<file path="config.mk">
export PLATFORM = asap7
export DESIGN_NAME = hazard_scoreboard
export DESIGN_NICKNAME = d
export VERILOG_FILES = /design/src/rtl/hazard_scoreboard.sv
export SDC_FILE = /design/constraint.sdc
export NUM_CORES = 1
export LEC_CHECK = 0
export BUFFER_PORTS_ARGS = -buffer_cell BUFx2_ASAP7_75t_R
export CAP_MARGIN = 10
export CORE_MARGIN = 1
export CORE_UTILIZATION = 25
export CORNER = TC
export CTS_CLUSTER_SIZE = 28
export DETAILED_ROUTE_END_ITERATION = 6
export MAX_ROUTING_LAYER = M5
export PLACE_DENSITY_LB_ADDON = 0.12
export SLEW_MARGIN = 15
export SYNTH_ARGS = -nofsm -noshare
export SYNTH_HDL_FRONTEND = slang
export SYNTH_SLANG_ARGS = --single-unit
</file>
<file path="constraint.sdc">
# times in ps, capacitances in fF
create_clock -name clk -period 393 [get_ports clk]
set_input_delay 19.65 -clock clk [delete_from_list [all_inputs] [get_ports clk]]
set_output_delay 19.65 -clock clk [all_outputs]
set_load 1 [all_outputs]
</file>
<file path="src/rtl/hazard_scoreboard.sv">
// Hazard controller for the 5-stage MIPS core: tracks E/M/W destinations with their
// remaining Tnew and a mult/div busy count, and derives stall/bubble and D-stage forwarding.
module hazard_scoreboard #(
   parameter int MULT_CYC = 5,
   parameter int DIV_CYC  = 10,
   parameter int CNT_W    = 4
) (
   input  logic       clk,
   input  logic       rst_n,
   input  logic [1:0] tnew_D,
   input  logic [1:0] tuse1_D,
   input  logic [1:0] tuse2_D,
   input  logic [4:0] rs_D,
   input  logic [4:0] rt_D,
   input  logic [4:0] dest_D,
   input  logic       md_start_D,
   input  logic       md_is_div_D,
   input  logic       hilo_use_D,
   output logic       stall,
   output logic       bubble_E,
   output logic [1:0] fwd_rs_sel,
   output logic [1:0] fwd_rt_sel,
   output logic       md_busy
);

   localparam logic [CNT_W-1:0] MULT_LD = CNT_W'(MULT_CYC);
   localparam logic [CNT_W-1:0] DIV_LD  = CNT_W'(DIV_CYC);

   logic [4:0]       destE_q, destE_d;
   logic [1:0]       tnewE_q, tnewE_d;
   logic [4:0]       destM_q, destM_d;
   logic [1:0]       tnewM_q, tnewM_d;
   logic [4:0]       destW_q, destW_d;
   logic [CNT_W-1:0] cnt_q, cnt_d;

   logic stallRs, stallRt, stallMd;

   // A result still being produced in E or M is a hazard only if it arrives later than the operand is needed.
   assign stallRs = (rs_D != 5'd0) && (tuse1_D != 2'd3) &&
                    (((destE_q == rs_D) && (tnewE_q > tuse1_D)) ||
                     ((destM_q == rs_D) && (tnewM_q > tuse1_D)));
   assign stallRt = (rt_D != 5'd0) && (tuse2_D != 2'd3) &&
                    (((destE_q == rt_D) && (tnewE_q > tuse2_D)) ||
                     ((destM_q == rt_D) && (tnewM_q > tuse2_D)));

   assign md_busy  = (cnt_q != '0);
   assign stallMd  = hilo_use_D && md_busy;
   assign stall    = stallRs | stallRt | stallMd;
   assign bubble_E = stall;

   always_comb begin
      fwd_rs_sel = 2'd0;
      fwd_rt_sel = 2'd0;
      // Only the nearest matching stage may forward; if it is not ready yet the stall covers it.
      if (rs_D != 5'd0) begin
         if (destE_q == rs_D)      fwd_rs_sel = (tnewE_q == 2'd0) ? 2'd1 : 2'd0;
         else if (destM_q == rs_D) fwd_rs_sel = (tnewM_q == 2'd0) ? 2'd2 : 2'd0;
         else if (destW_q == rs_D) fwd_rs_sel = 2'd3;
      end
      if (rt_D != 5'd0) begin
         if (destE_q == rt_D)      fwd_rt_sel = (tnewE_q == 2'd0) ? 2'd1 : 2'd0;
         else if (destM_q == rt_D) fwd_rt_sel = (tnewM_q == 2'd0) ? 2'd2 : 2'd0;
         else if (destW_q == rt_D) fwd_rt_sel = 2'd3;
      end
   end

   always_comb begin
      destW_d = destM_q;
      destM_d = destE_q;
      tnewM_d = (tnewE_q == 2'd0) ? 2'd0 : tnewE_q - 2'd1;
      destE_d = 5'd0;
      tnewE_d = 2'd0;
      cnt_d   = cnt_q;
      if (!stall) begin
         destE_d = dest_D;
         tnewE_d = tnew_D;
      end
      if (!stall && md_start_D) begin
         cnt_d = md_is_div_D ? DIV_LD : MULT_LD;
      end else if (cnt_q != '0) begin
         cnt_d = cnt_q - CNT_W'(1);
      end
   end

   always_ff @(posedge clk or negedge rst_n) begin
      if (!rst_n) begin
         destE_q <= 5'd0;
         tnewE_q <= 2'd0;
         destM_q <= 5'd0;
         tnewM_q <= 2'd0;
         destW_q <= 5'd0;
         cnt_q   <= '0;
      end else begin
         destE_q <= destE_d;
         tnewE_q <= tnewE_d;
         destM_q <= destM_d;
         tnewM_q <= tnewM_d;
         destW_q <= destW_d;
         cnt_q   <= cnt_d;
      end
   end

endmodule

</file>
* Word level (Yosys, flattened, before mapping)
Cells that the tools add are included.
Word-level totals: register bits 23, output and inout port bits 7, word-level logic and storage cells 57
Operators by class: muxes and demuxes 16, bitwise logic cells 2, magnitude comparators 4, reductions and logical operators 19, $add $sub $neg 2, equality and inequality tests 8
Operators by type and width (count):
- == test 5 bit | 6
- two-way mux 2 bit | 11
- two-way mux 4 bit | 3
- logical AND 1 bit | 10
- nonzero test 5 bit | 2
- greater-than comparator 2 bit | 4
- two-way mux 5 bit | 1
- logical NOT 2 bit | 2
- inequality test 2 bit (second input constant) | 2
- nonzero test 4 bit | 1
- subtractor 4 x 1 -> 4 bit (second input constant) | 1
- logical OR 1 bit | 2
- bitwise OR 1 bit | 2
- nonzero test 2 bit | 1
- subtractor 2 x 1 -> 2 bit (second input constant) | 1
- logical NOT 1 bit | 1
- two-way mux 1 bit | 1

* Longest topological paths before layout
Gate-level depths: netlist of the first run.
word-level depth 9, mapped depth 7, mapped depth without buffers 5

* Worst setup path after synthesis of the first run
No wires, ideal clock.
path kind reg-to-output, from reg destM_q[2], to out stall, path buffers 1, required time 373.4 ps, slack 114.6 ps, arrival time 258.7 ps, cell stages (with the launch flop) 7, path through DFFASRHQNx1 -> XNOR2x2 -> OR5x1 -> OR3x1 -> AND4x2 -> INVx1 -> BUFx2
On the way: longest elaborated chain between the ends 6, elaborated cells between the ends (all ways) 10, those cells by class eq/ne: 2; bitwise: 2; reduce/logical: 6
Ends and longest elaborated chain:
- start: declaration | RTL line 31 | logic [4:0] destM_q, destM_d;
- start signal: assignment | RTL line 96 | destM_q <= destM_d;
- == test 5 bit (on tied branches) | RTL line 41, 44
- logical AND 1 bit (on tied branches) | RTL line 41, 44
- logical OR 1 bit (on tied branches) | RTL line 40, 43
- logical AND 1 bit (on tied branches) | RTL line 39, 42
- bitwise OR 1 bit (*) (2 in a row) | RTL line 48 | assign stall = stallRs | stallRt | stallMd;
- end: declaration | RTL line 19 | output logic stall,
Mark *: on every way between the ends. The rest lies on a longest branch, timed or not.

* Final worst setup path of the first run
Ends and elaborated chain as after synthesis.

==> metrics.md, run 1 <==
| Metric | Value |
|---|---|
| Number of vias per cell after detailed routing | between 5 and 6 |
| Number of flip-flops and latches in the synthesized netlist | 23 |
| Worst setup slack for register-to-register paths | between 100 and 150 ps |
| Number of cells upsized or downsized after cts | 0 |
| Mapped Cells | 146 |
| List of cells traversed by the critical path | XNOR2x2 -> OR5x1 -> OR3x1 -> AND4x2 -> INVx1 -> BUFx2 |
| Hold bufs inserted after CTS | 16 |
| Power per cell area | about 7700 mW/mm^2 |
| IO Pins | 33 |
| Via count of the first global-routing pass | 1381 |
| Detailed-placement wirelength estimate | about 350 um |
| Filler Cells Inserted | 419 |
| Max transition margin | roughly two thirds |
| Proportion of synthesized chip area in sequential cells | roughly two fifths |
| Synthesis Warnings | 1 |
| Top area cells in the synthesized netlist | DFFASRHQNx1_ASAP7_75t_R, XOR2x2_ASAP7_75t_R, XNOR2x2_ASAP7_75t_R |
| Number of port buffers | 32 |
| CP Max Fanout | 8 |
| Clock tree from TritonCTS | built |
| Share of the synthesized area in the top cell type | a little under 40% |
| Routed length per placed instance | approximately 1.5 um |
| Overall die width | ~11 um |
| Minimum clock period after layout | about 350 ps |
| Transition time of the tightest slew-check pin | between 100 and 150 ps |
| Maximum root-to-sink buffer count | 2 |
| Die Area | ~130 sq um |
| Top_reg_cell synth | DFFASRHQNx1_ASAP7_75t_R |
| Max H-tree Level | 1 |
| Worst-case hold slack | roughly 8 ps |
| Reg-to-reg critical path startpoint | destM_q[2] |
| Area growth, synth to finish | 28.6% |
| Clock tree sinks | 23 |
| Slowest CP cell | DFFASRHQNx1_ASAP7_75t_R |
| Clock latency reported for the late side of the worst-skew pair | approximately 50 ps |
| Total length of routed wires | approximately 420 um |
| Final standard cell area without fillers | 28.3 sq um |
| CTS root buf | BUFx2_ASAP7_75t_R |
| Final Cycle Share | between 90% and 100% |
| Total core area | 85.8 sq um |
| Hold/Removal Path Class | in2reg |
| Post-route antenna net violation count | 0 |
| Final-report setup violation count | 0 |
| Global-route wire length before repair | 661 um |
| Largest incremental delay on the critical path | 76 ps |
| Number of buffer and inverter stages on the critical path | 2 |
| Std-Cell Rows | 34 |
| Outcome | finished clean |
| Share of layout cells above drive strength 1 | between 50 and 60% |
| Tot Pwr | between 0.0002 and 0.00025 W |
| Count of nets after finishing | between 200 and 250 |
| Critical path capture point type | primary output |
| Classification of the worst setup path | reg2out |
| Worst r2r path cells | 5 |
| Number of DRC markers in iteration 0 | 31 |
| Arrival time reported for the critical path endpoint | around 330 ps |
| Dpl cell area | ~27 sq um |
| Setup repair after global routing missed its margin | false |
| Count of endpoints failing hold in the final timing report | 0 |
| TritonCTS Buffers | 3 |
| F_max | 2.83 GHz |
| Area of the multi-input gates | ~12 sq um |
| Cell variety after synth | 25 |
| Post CTS Setup Buffer Count | 0 |
| Vias | ~1400 |
| Capture point of the worst path | stall |
| Number of cells on the critical path | 6 |
| Cell class contributing the biggest share of worst-path delay | simple AND/OR/NAND/NOR gates |
| Worst Setup Start Kind | flip-flop |
| # Max-Cap Violations | 0 |
| Initial cell density of the core | 25.7% |
| Post-Synthesis Cell Area | 22.0 sq um |
| Proportion of register bits with asynchronous set or reset after synthesis | between 90% and 100% |
| Top cell type by total area after synthesis | DFFASRHQNx1_ASAP7_75t_R |
| Largest net degree at the start of global routing | 24 |
| Highest ir drop seen on vdd | 1.40 mV |
| DR pass1 iterations | 3 |
| P_leak | 17.9 nW |
| Data required time of the worst path | roughly 370 ps |
| All-layer global routing usage | 5.48% |
| Die span in y | between 10 and 15 um |
| Mean cell area of the mapped netlist | between 0.15 and 0.2 sq um |
| Clock transition at the registers of the reported paths | about 40 ps |
| Drt drc | 0 |
| Area taken by flip-flops and latches | about 8.7 sq um |
| Crit Reg-Reg Endpoint | cnt_q[0] |
| Setup total negative slack | 0 ps |
| Max-slew violations | 0 |
| Critical path launch point | destM_q[2] |
| Antenna diode count | 0 |
| Final clock skew | between 4 and 5 ps |
| Final RePlAce weighted congestion | roughly 0.54 |
| Global route overflow | 0 |
[power by group]
part           switching, W  internal [W]
Sequential        0.0000182     0.0000736
Clock             0.0000206     0.0000104
Combinational     0.0000350     0.0000601
Total             0.0000738      0.000144
[worst min-delay path: stages]
cell and delay [ps]:
BUFx2_ASAP7_75t_R 14, INVx1_ASAP7_75t_R 6, AND4x2_ASAP7_75t_R 19, AO21x1_ASAP7_75t_R 19
[cell type report]
class	count	share of cell area (%)
clock buffers	4	1.03
inverters	20	3.09
multi-input cells	96	42.2
flip-flops and latches	23	30.8
well taps	68	7.00
tie cells	23	3.55
repair buffers	48	12.3
[routing by layer]
metal  part of all wire (%)  track usage (%)  routed length [um]  vias up
M1                        -                -                   -      593
M2                       48             10.6                 204      772
M3                       43             7.57                 181       66
M4                      6.6             1.44                  28        9
M5                      2.1             1.03                   9        0
M6                        0                -                   0        0
M7                        0                -                   0        -
[worst min-delay path by stage]
stage,from,cells after the start,endpoint,slack [ps]
after floorplan,rst_n,0,cnt_q[0],-2
after global placement,rst_n,1,destE_q[3],40
after detailed placement,rst_n,1,destE_q[3],40
after CTS,md_is_div_D,4,cnt_q[2],6
after global routing,md_is_div_D,4,cnt_q[2],7
final,md_is_div_D,4,cnt_q[2],8
[stage by stage]
| stage | cells | setup slack (ps) | util, % |
|---|---|---|---|
| finish | 282 | 39.0 | 33.1 |
| global route | 282 | 23.4 | 33.1 |
| CTS | 282 | 35.6 | 33.1 |
| detailed placement | 262 | 97.8 | 31.3 |
| global placement | 262 | 97.4 | 31.3 |
| floorplan | 168 | 115 | - |
[Yosys cell counts, types with 2 or more instances]
master	instances
AND2x2_ASAP7_75t_R	12
AND3x1_ASAP7_75t_R	4
AND4x1_ASAP7_75t_R	3
AND4x2_ASAP7_75t_R	2
AND5x1_ASAP7_75t_R	2
AO21x1_ASAP7_75t_R	4
AOI21x1_ASAP7_75t_R	4
BUFx2_ASAP7_75t_R	6
DFFASRHQNx1_ASAP7_75t_R	23
INVx1_ASAP7_75t_R	20
NAND3x1_ASAP7_75t_R	2
NOR2x1_ASAP7_75t_R	2
NOR3x1_ASAP7_75t_R	4
OA211x2_ASAP7_75t_R	4
OA21x2_ASAP7_75t_R	4
OAI21x1_ASAP7_75t_R	4
OR2x2_ASAP7_75t_R	3
OR3x1_ASAP7_75t_R	4
OR5x1_ASAP7_75t_R	4
XNOR2x2_ASAP7_75t_R	13
XOR2x2_ASAP7_75t_R	18
[cells in the final DEF (no fill, tap or decap), drive strengths merged, types with 5 or more instances in the layout]
cell,Yosys,layout
AND2,12,12
XOR2,18,18
XNOR2,13,13
DFFASRHQN,23,23
AND4,5,5
TIEHI,1,23
BUF,6,52
INV,20,20
[sequential cells by signal (all words and copies together), names as in the netlist]
name	count
tnewM_q	2
destM_q	5
destW_q	5
destE_q	5
cnt_q	4
tnewE_q	2
[logic make-up (layout without fill, tap and decap cells)]
group	after synthesis	after routing	share of synthesized area, %
AOI/OAI and AO/OA	22	22	11.4
xor gates and xnor gates	31	31	22.6
buffers and inverters	26	72	5.95
DFF	23	23	39.6
other	1	23	0.198
and+or+nand+nor	43	43	20.3
Power figures use the tool's default switching activity.
==> run 2: changes to the inputs <==
--- a/config.mk
+++ b/config.mk
@@ -6,7 +6,6 @@
 export NUM_CORES = 1
 export LEC_CHECK = 0
 export BUFFER_PORTS_ARGS = -buffer_cell BUFx2_ASAP7_75t_R
-export CAP_MARGIN = 10
 export CORE_MARGIN = 1
 export CORE_UTILIZATION = 25
 export CORNER = TC
==> constraint.sdc (replaced) <==
# times in ps, capacitances in fF
create_clock -name clk -period 290 [get_ports clk]
set_input_delay 14.5 -clock clk [delete_from_list [all_inputs] [get_ports clk]]
set_output_delay 14.5 -clock clk [all_outputs]
set_load 1 [all_outputs]
==> run 2 against run 1 <==
Against the previous run:
- the run now ends with negative setup slack unresolved
- wire length is 6.4% higher
- sequential power grew 26%
- largest cell class unchanged
- combinational power rose by 77%
- register-to-register slack got worse by 110 ps
- sequential share of layout area shrank 2.9 points
- worst hold slack worse by 4.7 ps
- first-iteration DRC count up 23%
- critical path type unchanged
- clock power rose by 42%
- global-route usage rose by 0.39 points
==> metrics.md, run 2 (same netlist as run 1, synthesis figures left out) <==
| Metric | Value |
|---|---|
| Global-route wire length before repair | 720 um (was 661 um) |
| IO Pins | 33 (unchanged) |
| Number of vias per cell after detailed routing | 5.06 (was 5.11) |
| Non-filler cells in the finished layout | 304 (was 282) |
| Clock tree sinks | 23 (unchanged) |
| M4 wirelength from detailed routing | 35 um (was 28 um) |
| Largest net degree at the start of global routing | 24 (unchanged) |
| Drt drc | 0 (unchanged) |
| Final worst-path setup slack | -35.1 ps (was 39.0 ps) |
| Clock tree from TritonCTS | built (unchanged) |
| Worst-case setup slack after placement | 3.13 ps (was 97.8 ps) |
| Clock latency reported for the late side of the worst-skew pair | 53 ps (was 49 ps) |
| Commonest non-fill, non-tap cell in the layout | BUFx2_ASAP7_75t_R (unchanged) |
| All-layer global routing usage | 5.87% (was 5.48%) |
| Commonest cells after routing, fill and taps aside | BUFx2_ASAP7_75t_R, DFFASRHQNx1_ASAP7_75t_R, TIEHIx1_ASAP7_75t_R, BUFx3_ASAP7_75t_R (was BUFx2_ASAP7_75t_R, DFFASRHQNx1_ASAP7_75t_R, TIEHIx1_ASAP7_75t_R, INVx1_ASAP7_75t_R, XOR2x2_ASAP7_75t_R) |
| Routed length per placed instance | 1.48 um (was 1.50 um) |
| Total core area | 85.8 sq um (unchanged) |
| Std-Cell Rows | 34 (unchanged) |
| Setup repair after global routing missed its margin | true (was false) |
| Count of nets after finishing | 263 (was 241) |
| Post-route antenna net violation count | 0 (unchanged) |
| Final clock skew | 7.08 ps (was 4.53 ps) |
| Maximum root-to-sink buffer count | 2 (unchanged) |
| Critical path launch point | destM_q[2] (unchanged) |
| Regs by FF count | destE_q x5, destM_q x5, destW_q x5 (unchanged) |
| Count of endpoints failing hold in the final timing report | 0 (unchanged) |
| Final Cycle Share | 112% |
| Area growth, synth to finish | 41.9% (was 28.6%) |
| Data required time of the worst path | 276 ps (was 373 ps) |
| Number of port buffers | 32 (unchanged) |
| Total length of routed wires | 450 um (was 423 um) |
| P_leak | 22.3 nW (was 17.9 nW) |
| Worst Setup Start Kind | flip-flop (unchanged) |
| Critical path capture point type | primary output (unchanged) |
| Hold Crit Start | dest_D[3] (was md_is_div_D) |
| Worst-case hold slack | 3.10 ps (was 7.83 ps) |
| Highest ir drop seen on vdd | 2.65 mV (was 1.40 mV) |
| Post-route M2 wirelength | 203 um (was 204 um) |
| CTS root buf | BUFx2_ASAP7_75t_R (unchanged) |
| Detailed-placement wirelength estimate | 366 um (was 349 um) |
| Reg-to-reg critical path startpoint | destE_q[1] (was destM_q[2]) |
| CP Max Fanout | 2 (was 8) |
| Global route overflow | 0 (unchanged) |
| Max-slew violations | 0 (unchanged) |
| Share of layout cells above drive strength 1 | 57.2% (was 50.9%) |
| Setup total negative slack | -185 ps (was 0 ps) |
| Transition time of the tightest slew-check pin | 101 ps (was 104 ps) |
| Failing checks | negative setup slack |
| Max transition margin | 68.4% (was 67.6%) |
| Number of DRC markers in iteration 0 | 38 (was 31) |
| WL M3 | 204 um (was 181 um) |
| Die span in y | 11.4 um (unchanged) |
| Max H-tree Level | 1 (unchanged) |
| Classification of the worst setup path | reg2out (unchanged) |
| Outcome | complete, but fails checks (was finished clean) |
| TritonCTS Buffers | 3 (unchanged) |
| Hold/Removal Path Class | in2reg (unchanged) |
| Final-report setup violation count | 13 (was 0) |
| Overall die width | 11.4 um (unchanged) |
| Vias | 1538 (was 1440) |
| Die Area | 130 sq um (unchanged) |
| DR pass1 iterations | 3 (unchanged) |
| F_max | 3.08 GHz |
| Initial cell density of the core | 25.7% (unchanged) |
| Clock transition at the registers of the reported paths | 46 ps (was 39 ps) |
| Antenna diode count | 0 (unchanged) |
| Arrival time reported for the critical path endpoint | 311 ps (was 334 ps) |
| # Max-Cap Violations | 0 (unchanged) |
| Final RePlAce weighted congestion | 0.533 (was 0.542) |
| Power per cell area | 10500 mW/mm^2 (was 7690 mW/mm^2) |
| Minimum clock period after layout | 325 ps |
| Via count of the first global-routing pass | 1566 (was 1381) |
| Total instance count after detailed placement | 275 (was 262) |
| Tot Pwr | 0.000328 W (was 0.000218 W) |
-- run 2: cell count changes in the layout (fill, tap and decap cells not counted) --
cell and change:
BUFx3_ASAP7_75t_R +23, AND2x2_ASAP7_75t_R -8, BUFx6f_ASAP7_75t_R +2, AND5x1_ASAP7_75t_R -2, INVx1_ASAP7_75t_R -2, AND5x2_ASAP7_75t_R +2, AND2x4_ASAP7_75t_R +8, BUFx2_ASAP7_75t_R -4
INVx4_ASAP7_75t_R +1, INVx2_ASAP7_75t_R +2
-- run 2: per-stage QoR --
step	area, sq um	util, %
3_5_place_dp	28.0	32.7
6_report	31.3	36.5
4_1_cts	30.4	35.4
3_3_place_gp	28.0	32.7
5_1_grt	31.3	36.5
2_1_floorplan	23.0	-
-- run 2: timing repair --
item	in CTS	in global routing
endpoints found under the setup margin	6	15
gates resized for setup	10	10
setup buffers	4	2
pin swaps	12	12
endpoints found under the hold margin	32	1
hold buffers	18	1
-- run 2: final timing paths --
check	to	slack, ps	cells after the start
max in group asynchronous	cnt_q[1]	244	4
worst min register to register	destM_q[2]	60	1
worst max-delay path	fwd_rt_sel[0]	-35	7
worst max register to register	tnewE_q[0]	-6	7
min in group asynchronous	destE_q[3]	14	4
worst min-delay path	destE_q[3]	3	4
-- run 2: metal layers --
layer	vias to the layer above	track usage [%]	share of wire [%]
M1	637	-	-
M2	830	10.7	45
M3	65	8.82	45
M4	6	1.85	7.8
M5	0	0.596	1.3
M6	0	-	0
M7	-	-	0
-- run 2: critical path: stages (launching register included) --
cell and delay, ps:
DFFASRHQNx1_ASAP7_75t_R 71, XNOR2x2_ASAP7_75t_R 38, OR5x1_ASAP7_75t_R 51, BUFx3_ASAP7_75t_R 23, AND4x1_ASAP7_75t_R 17, AO21x1_ASAP7_75t_R 20
AND2x2_ASAP7_75t_R 20, BUFx3_ASAP7_75t_R 18
-- run 2: cell type report --
| type | instances | area (sq um) |
|---|---|---|
| clock inverters | 1 | 0.0875 |
| multi-input cells | 96 | 12.8 |
| tie cells | 23 | 1.01 |
| fillers | 435 | 54.5 |
| repair buffers | 70 | 5.58 |
| well taps | 68 | 1.98 |
| clock buffers | 3 | 0.219 |
| flip-flops and latches | 23 | 8.72 |
| inverters | 20 | 0.904 |
-- run 2: where the power goes --
| group | internal (W) | switching [W] | leakage (nW) |
|---|---|---|---|
| clock network | 0.0000125 | 0.0000315 | 0.307 |
| registers | 0.0000996 | 0.0000163 | 3.78 |
| logic | 0.000104 | 0.0000640 | 18.2 |
| total | 0.000216 | 0.000112 | 22.3 |
==> run 3: changes to the inputs <==
==> constraint.sdc (replaced) <==
# times in ps, capacitances in fF
create_clock -name clk -period 315 [get_ports clk]
set_input_delay 15.75 -clock clk [delete_from_list [all_inputs] [get_ports clk]]
set_output_delay 15.75 -clock clk [all_outputs]
set_load 1 [all_outputs]
==> run 3 against run 2 <==
Against the previous run:
- the flow still finishes with violations (negative setup slack)
- combinational power fell by 19%
- final cell count fell by 3.3%
- design area fell by 4.3%
- first-iteration DRC count rose by 2.6%
- flip-flop and latch count did not move
- non-clock buffer count fell by 10
- die area did not move
==> metrics.md, run 3 (same netlist as run 1, synthesis figures left out) <==
| Metric | Value |
|---|---|
| P_leak | 20.2 nW (was 22.3 nW) |
| TritonCTS Buffers | 3 (unchanged) |
| Cell class contributing the biggest share of worst-path delay | simple AND/OR/NAND/NOR gates (unchanged) |
| Power per cell area | 9560 mW/mm^2 (was 10500 mW/mm^2) |
| WHS Path Cells | 4 (unchanged) |
| Number of vias per cell after detailed routing | 5.22 (was 5.06) |
| Crit Reg-Reg Endpoint | cnt_q[0] (was tnewE_q[0]) |
| Arrival time reported for the critical path endpoint | 300 ps (was 311 ps) |
| Final worst-path setup slack | -0.632 ps (was -35.1 ps) |
| Commonest non-fill, non-tap cell in the layout | BUFx2_ASAP7_75t_R (unchanged) |
| Clock tree sinks | 23 (unchanged) |
| Number of port buffers | 32 (unchanged) |
| Initial cell density of the core | 25.7% (unchanged) |
| Critical path capture point type | primary output (unchanged) |
| Minimum clock period after layout | roughly 320 ps |
| DR pass1 iterations | 2 (was 3) |
| Hold/Removal Path Class | in2reg (unchanged) |
| Std-Cell Rows | 34 (unchanged) |
| Outcome | complete, but fails checks (unchanged) |
| F_max | roughly 3.2 GHz |
| Die span in y | 11.4 um (unchanged) |
| Largest incremental delay on the critical path | 69 ps (was 71 ps) |
| Dpl cell area | 27.0 sq um (was 28.0 sq um) |
| Commonest cells after routing, fill and taps aside | BUFx2_ASAP7_75t_R, DFFASRHQNx1_ASAP7_75t_R, TIEHIx1_ASAP7_75t_R, INVx1_ASAP7_75t_R, XOR2x2_ASAP7_75t_R (was BUFx2_ASAP7_75t_R, DFFASRHQNx1_ASAP7_75t_R, TIEHIx1_ASAP7_75t_R, BUFx3_ASAP7_75t_R) |
| Classification of the worst setup path | reg2out (unchanged) |
| Largest net degree at the start of global routing | 24 (unchanged) |
| Worst Setup Start Kind | flip-flop (unchanged) |
| Antenna diode count | 0 (unchanged) |
| Count of endpoints failing hold in the final timing report | 0 (unchanged) |
| CTS root buf | BUFx2_ASAP7_75t_R (unchanged) |
| List of cells traversed by the critical path | XNOR2x2 -> OR5x1 -> OR3x1 -> AND4x2 -> INVx2 -> BUFx3 (was XNOR2x2 -> OR5x1 -> BUFx3 -> AND4x1 -> AO21x1 -> AND2x2 -> BUFx3) |
| Failing checks | negative setup slack (unchanged) |
| Vias | 1535 (was 1538) |
| Max-slew violations | 0 (unchanged) |
| Share of layout cells above drive strength 1 | 54.9% (was 57.2%) |
| Worst r2r path cells | 6 (was 7) |
| Tot Pwr | 0.000286 W (was 0.000328 W) |
| Die Area | 130 sq um (unchanged) |
| Total core area | 85.8 sq um (unchanged) |
| Via count of the first global-routing pass | 1529 (was 1566) |
| Slowest CP cell | DFFASRHQNx1_ASAP7_75t_R (unchanged) |
| IO Pins | 33 (unchanged) |
| Capture endpoint of the worst hold path | cnt_q[2] (was destE_q[3]) |
| Clock transition at the registers of the reported paths | 40 ps (was 46 ps) |
| Clock tree from TritonCTS | built (unchanged) |
| Number of DRC markers in iteration 0 | 39 (was 38) |
| Post-route antenna net violation count | 0 (unchanged) |
| Reg-to-reg critical path startpoint | destM_q[3] (was destE_q[1]) |
| Final standard cell area without fillers | 29.9 sq um (was 31.3 sq um) |
| Detailed-placement wirelength estimate | 364 um (was 366 um) |
| Overall die width | 11.4 um (unchanged) |
| Total length of routed wires | 452 um (was 450 um) |
| # Max-Cap Violations | 0 (unchanged) |
| Max H-tree Level | 1 (unchanged) |
| Final clock skew | 4.15 ps (was 7.08 ps) |
| Number of buffer and inverter stages on the critical path | 2 (unchanged) |
| Maximum root-to-sink buffer count | 2 (unchanged) |
| Final RePlAce weighted congestion | 0.552 (was 0.533) |
| Worst setup slack for register-to-register paths | 28 ps (was -6 ps) |
| Final Cycle Share | 100% |
| Hold Crit Start | md_is_div_D (was dest_D[3]) |
| Area growth, synth to finish | 35.8% (was 41.9%) |
| Core occupancy in the finished layout | 34.9% (was 36.5%) |
| Global-route wire length before repair | 723 um (was 720 um) |
| Count of nets after finishing | 253 (was 263) |
| Final-report setup violation count | 2 (was 13) |
| Clock latency reported for the late side of the worst-skew pair | 49 ps (was 53 ps) |
| Filler Cells Inserted | 424 (was 435) |
| Drt drc | 0 (unchanged) |
| Setup repair after global routing missed its margin | true (unchanged) |
| Global route overflow | 0 (unchanged) |
| Data required time of the worst path | 299 ps (was 276 ps) |
| Worst-case setup slack after placement | 24.2 ps (was 3.13 ps) |
| Max transition margin | 68.4% (about the same) |
| Routed length per placed instance | 1.54 um (was 1.48 um) |
| Transition time of the tightest slew-check pin | 101 ps (about the same) |
| Highest ir drop seen on vdd | 1.57 mV (was 2.65 mV) |
| Regs by FF count | destE_q x5, destM_q x5, destW_q x5 (unchanged) |
| All-layer global routing usage | 5.98% (was 5.87%) |
| CP Max Fanout | 3 (was 2) |
## run 3: changes by cell type in the layout (fill, tap and decap cells not counted)
| cell | previous run | this run |
|---|---|---|
| BUFx2_ASAP7_75t_R | 48 | 47 |
| BUFx3_ASAP7_75t_R | 23 | 15 |
| INVx2_ASAP7_75t_R | 2 | 1 |
| AND2x4_ASAP7_75t_R | 8 | 0 |
| INVx4_ASAP7_75t_R | 1 | 0 |
| AND2x2_ASAP7_75t_R | 4 | 12 |
| INVx1_ASAP7_75t_R | 18 | 19 |
## run 3: final cells by class
cell class	count	area (sq um)	share of cell area, %
multi-input combinational	96	12.3	41.1
sequential	23	8.72	29.1
timing repair buffer	60	4.74	15.8
tap	68	1.98	6.62
tie	23	1.01	3.36
inverter	20	0.889	2.97
clock buffer	4	0.292	0.974
## run 3: layer usage
layer	track usage, %	part of all wire [%]	routed length (um)
M3	8.77	45	203
M2	11.1	45	203
M6	-	0	0
M7	-	0	0
M4	1.47	7.7	35
M5	1.09	2.0	9
## run 3: tightest hold or removal path, cell delays in order
cell	delay [ps]
BUFx2_ASAP7_75t_R	13
INVx1_ASAP7_75t_R	6
AND4x2_ASAP7_75t_R	20
AO21x1_ASAP7_75t_R	19
## run 3: power by group
| group | switching, W | internal (W) | total, W |
|---|---|---|---|
| clock | 0.0000265 | 0.0000130 | 0.0000395 |
| combinational | 0.0000520 | 0.0000845 | 0.000136 |
| sequential | 0.0000185 | 0.0000918 | 0.000110 |
## run 3: worst max-delay path by stage
stage	from	end	slack, ps	depth (start not counted)
after floorplan	destM_q[2]	stall	41	6
after global placement	destM_q[3]	bubble_E	28	6
after detailed placement	destM_q[2]	bubble_E	24	6
after CTS	destM_q[0]	bubble_E	-8	6
after global routing	destM_q[2]	bubble_E	-11	6
final	destM_q[3]	bubble_E	-0.6	6
## run 3: stage by stage
stage          TNS, ps  hold slack, ps  instances
6_report         -1.20            2.91        294
3_5_place_dp         0            36.1        263
5_1_grt          -29.5            3.22        294
4_1_cts          -17.7            2.80        294
3_3_place_gp         0            36.0        263
2_1_floorplan        0           -5.41        168
## run 3: repair_timing
item / CTS / global route
endpoints found under the setup margin: 5 / 5
setup buffers: 11 / 0
pin swaps: 6 / 9
hold buffers: 16 / 0
hold endpoints to repair: 30 / 0
resized for setup: 6 / 2
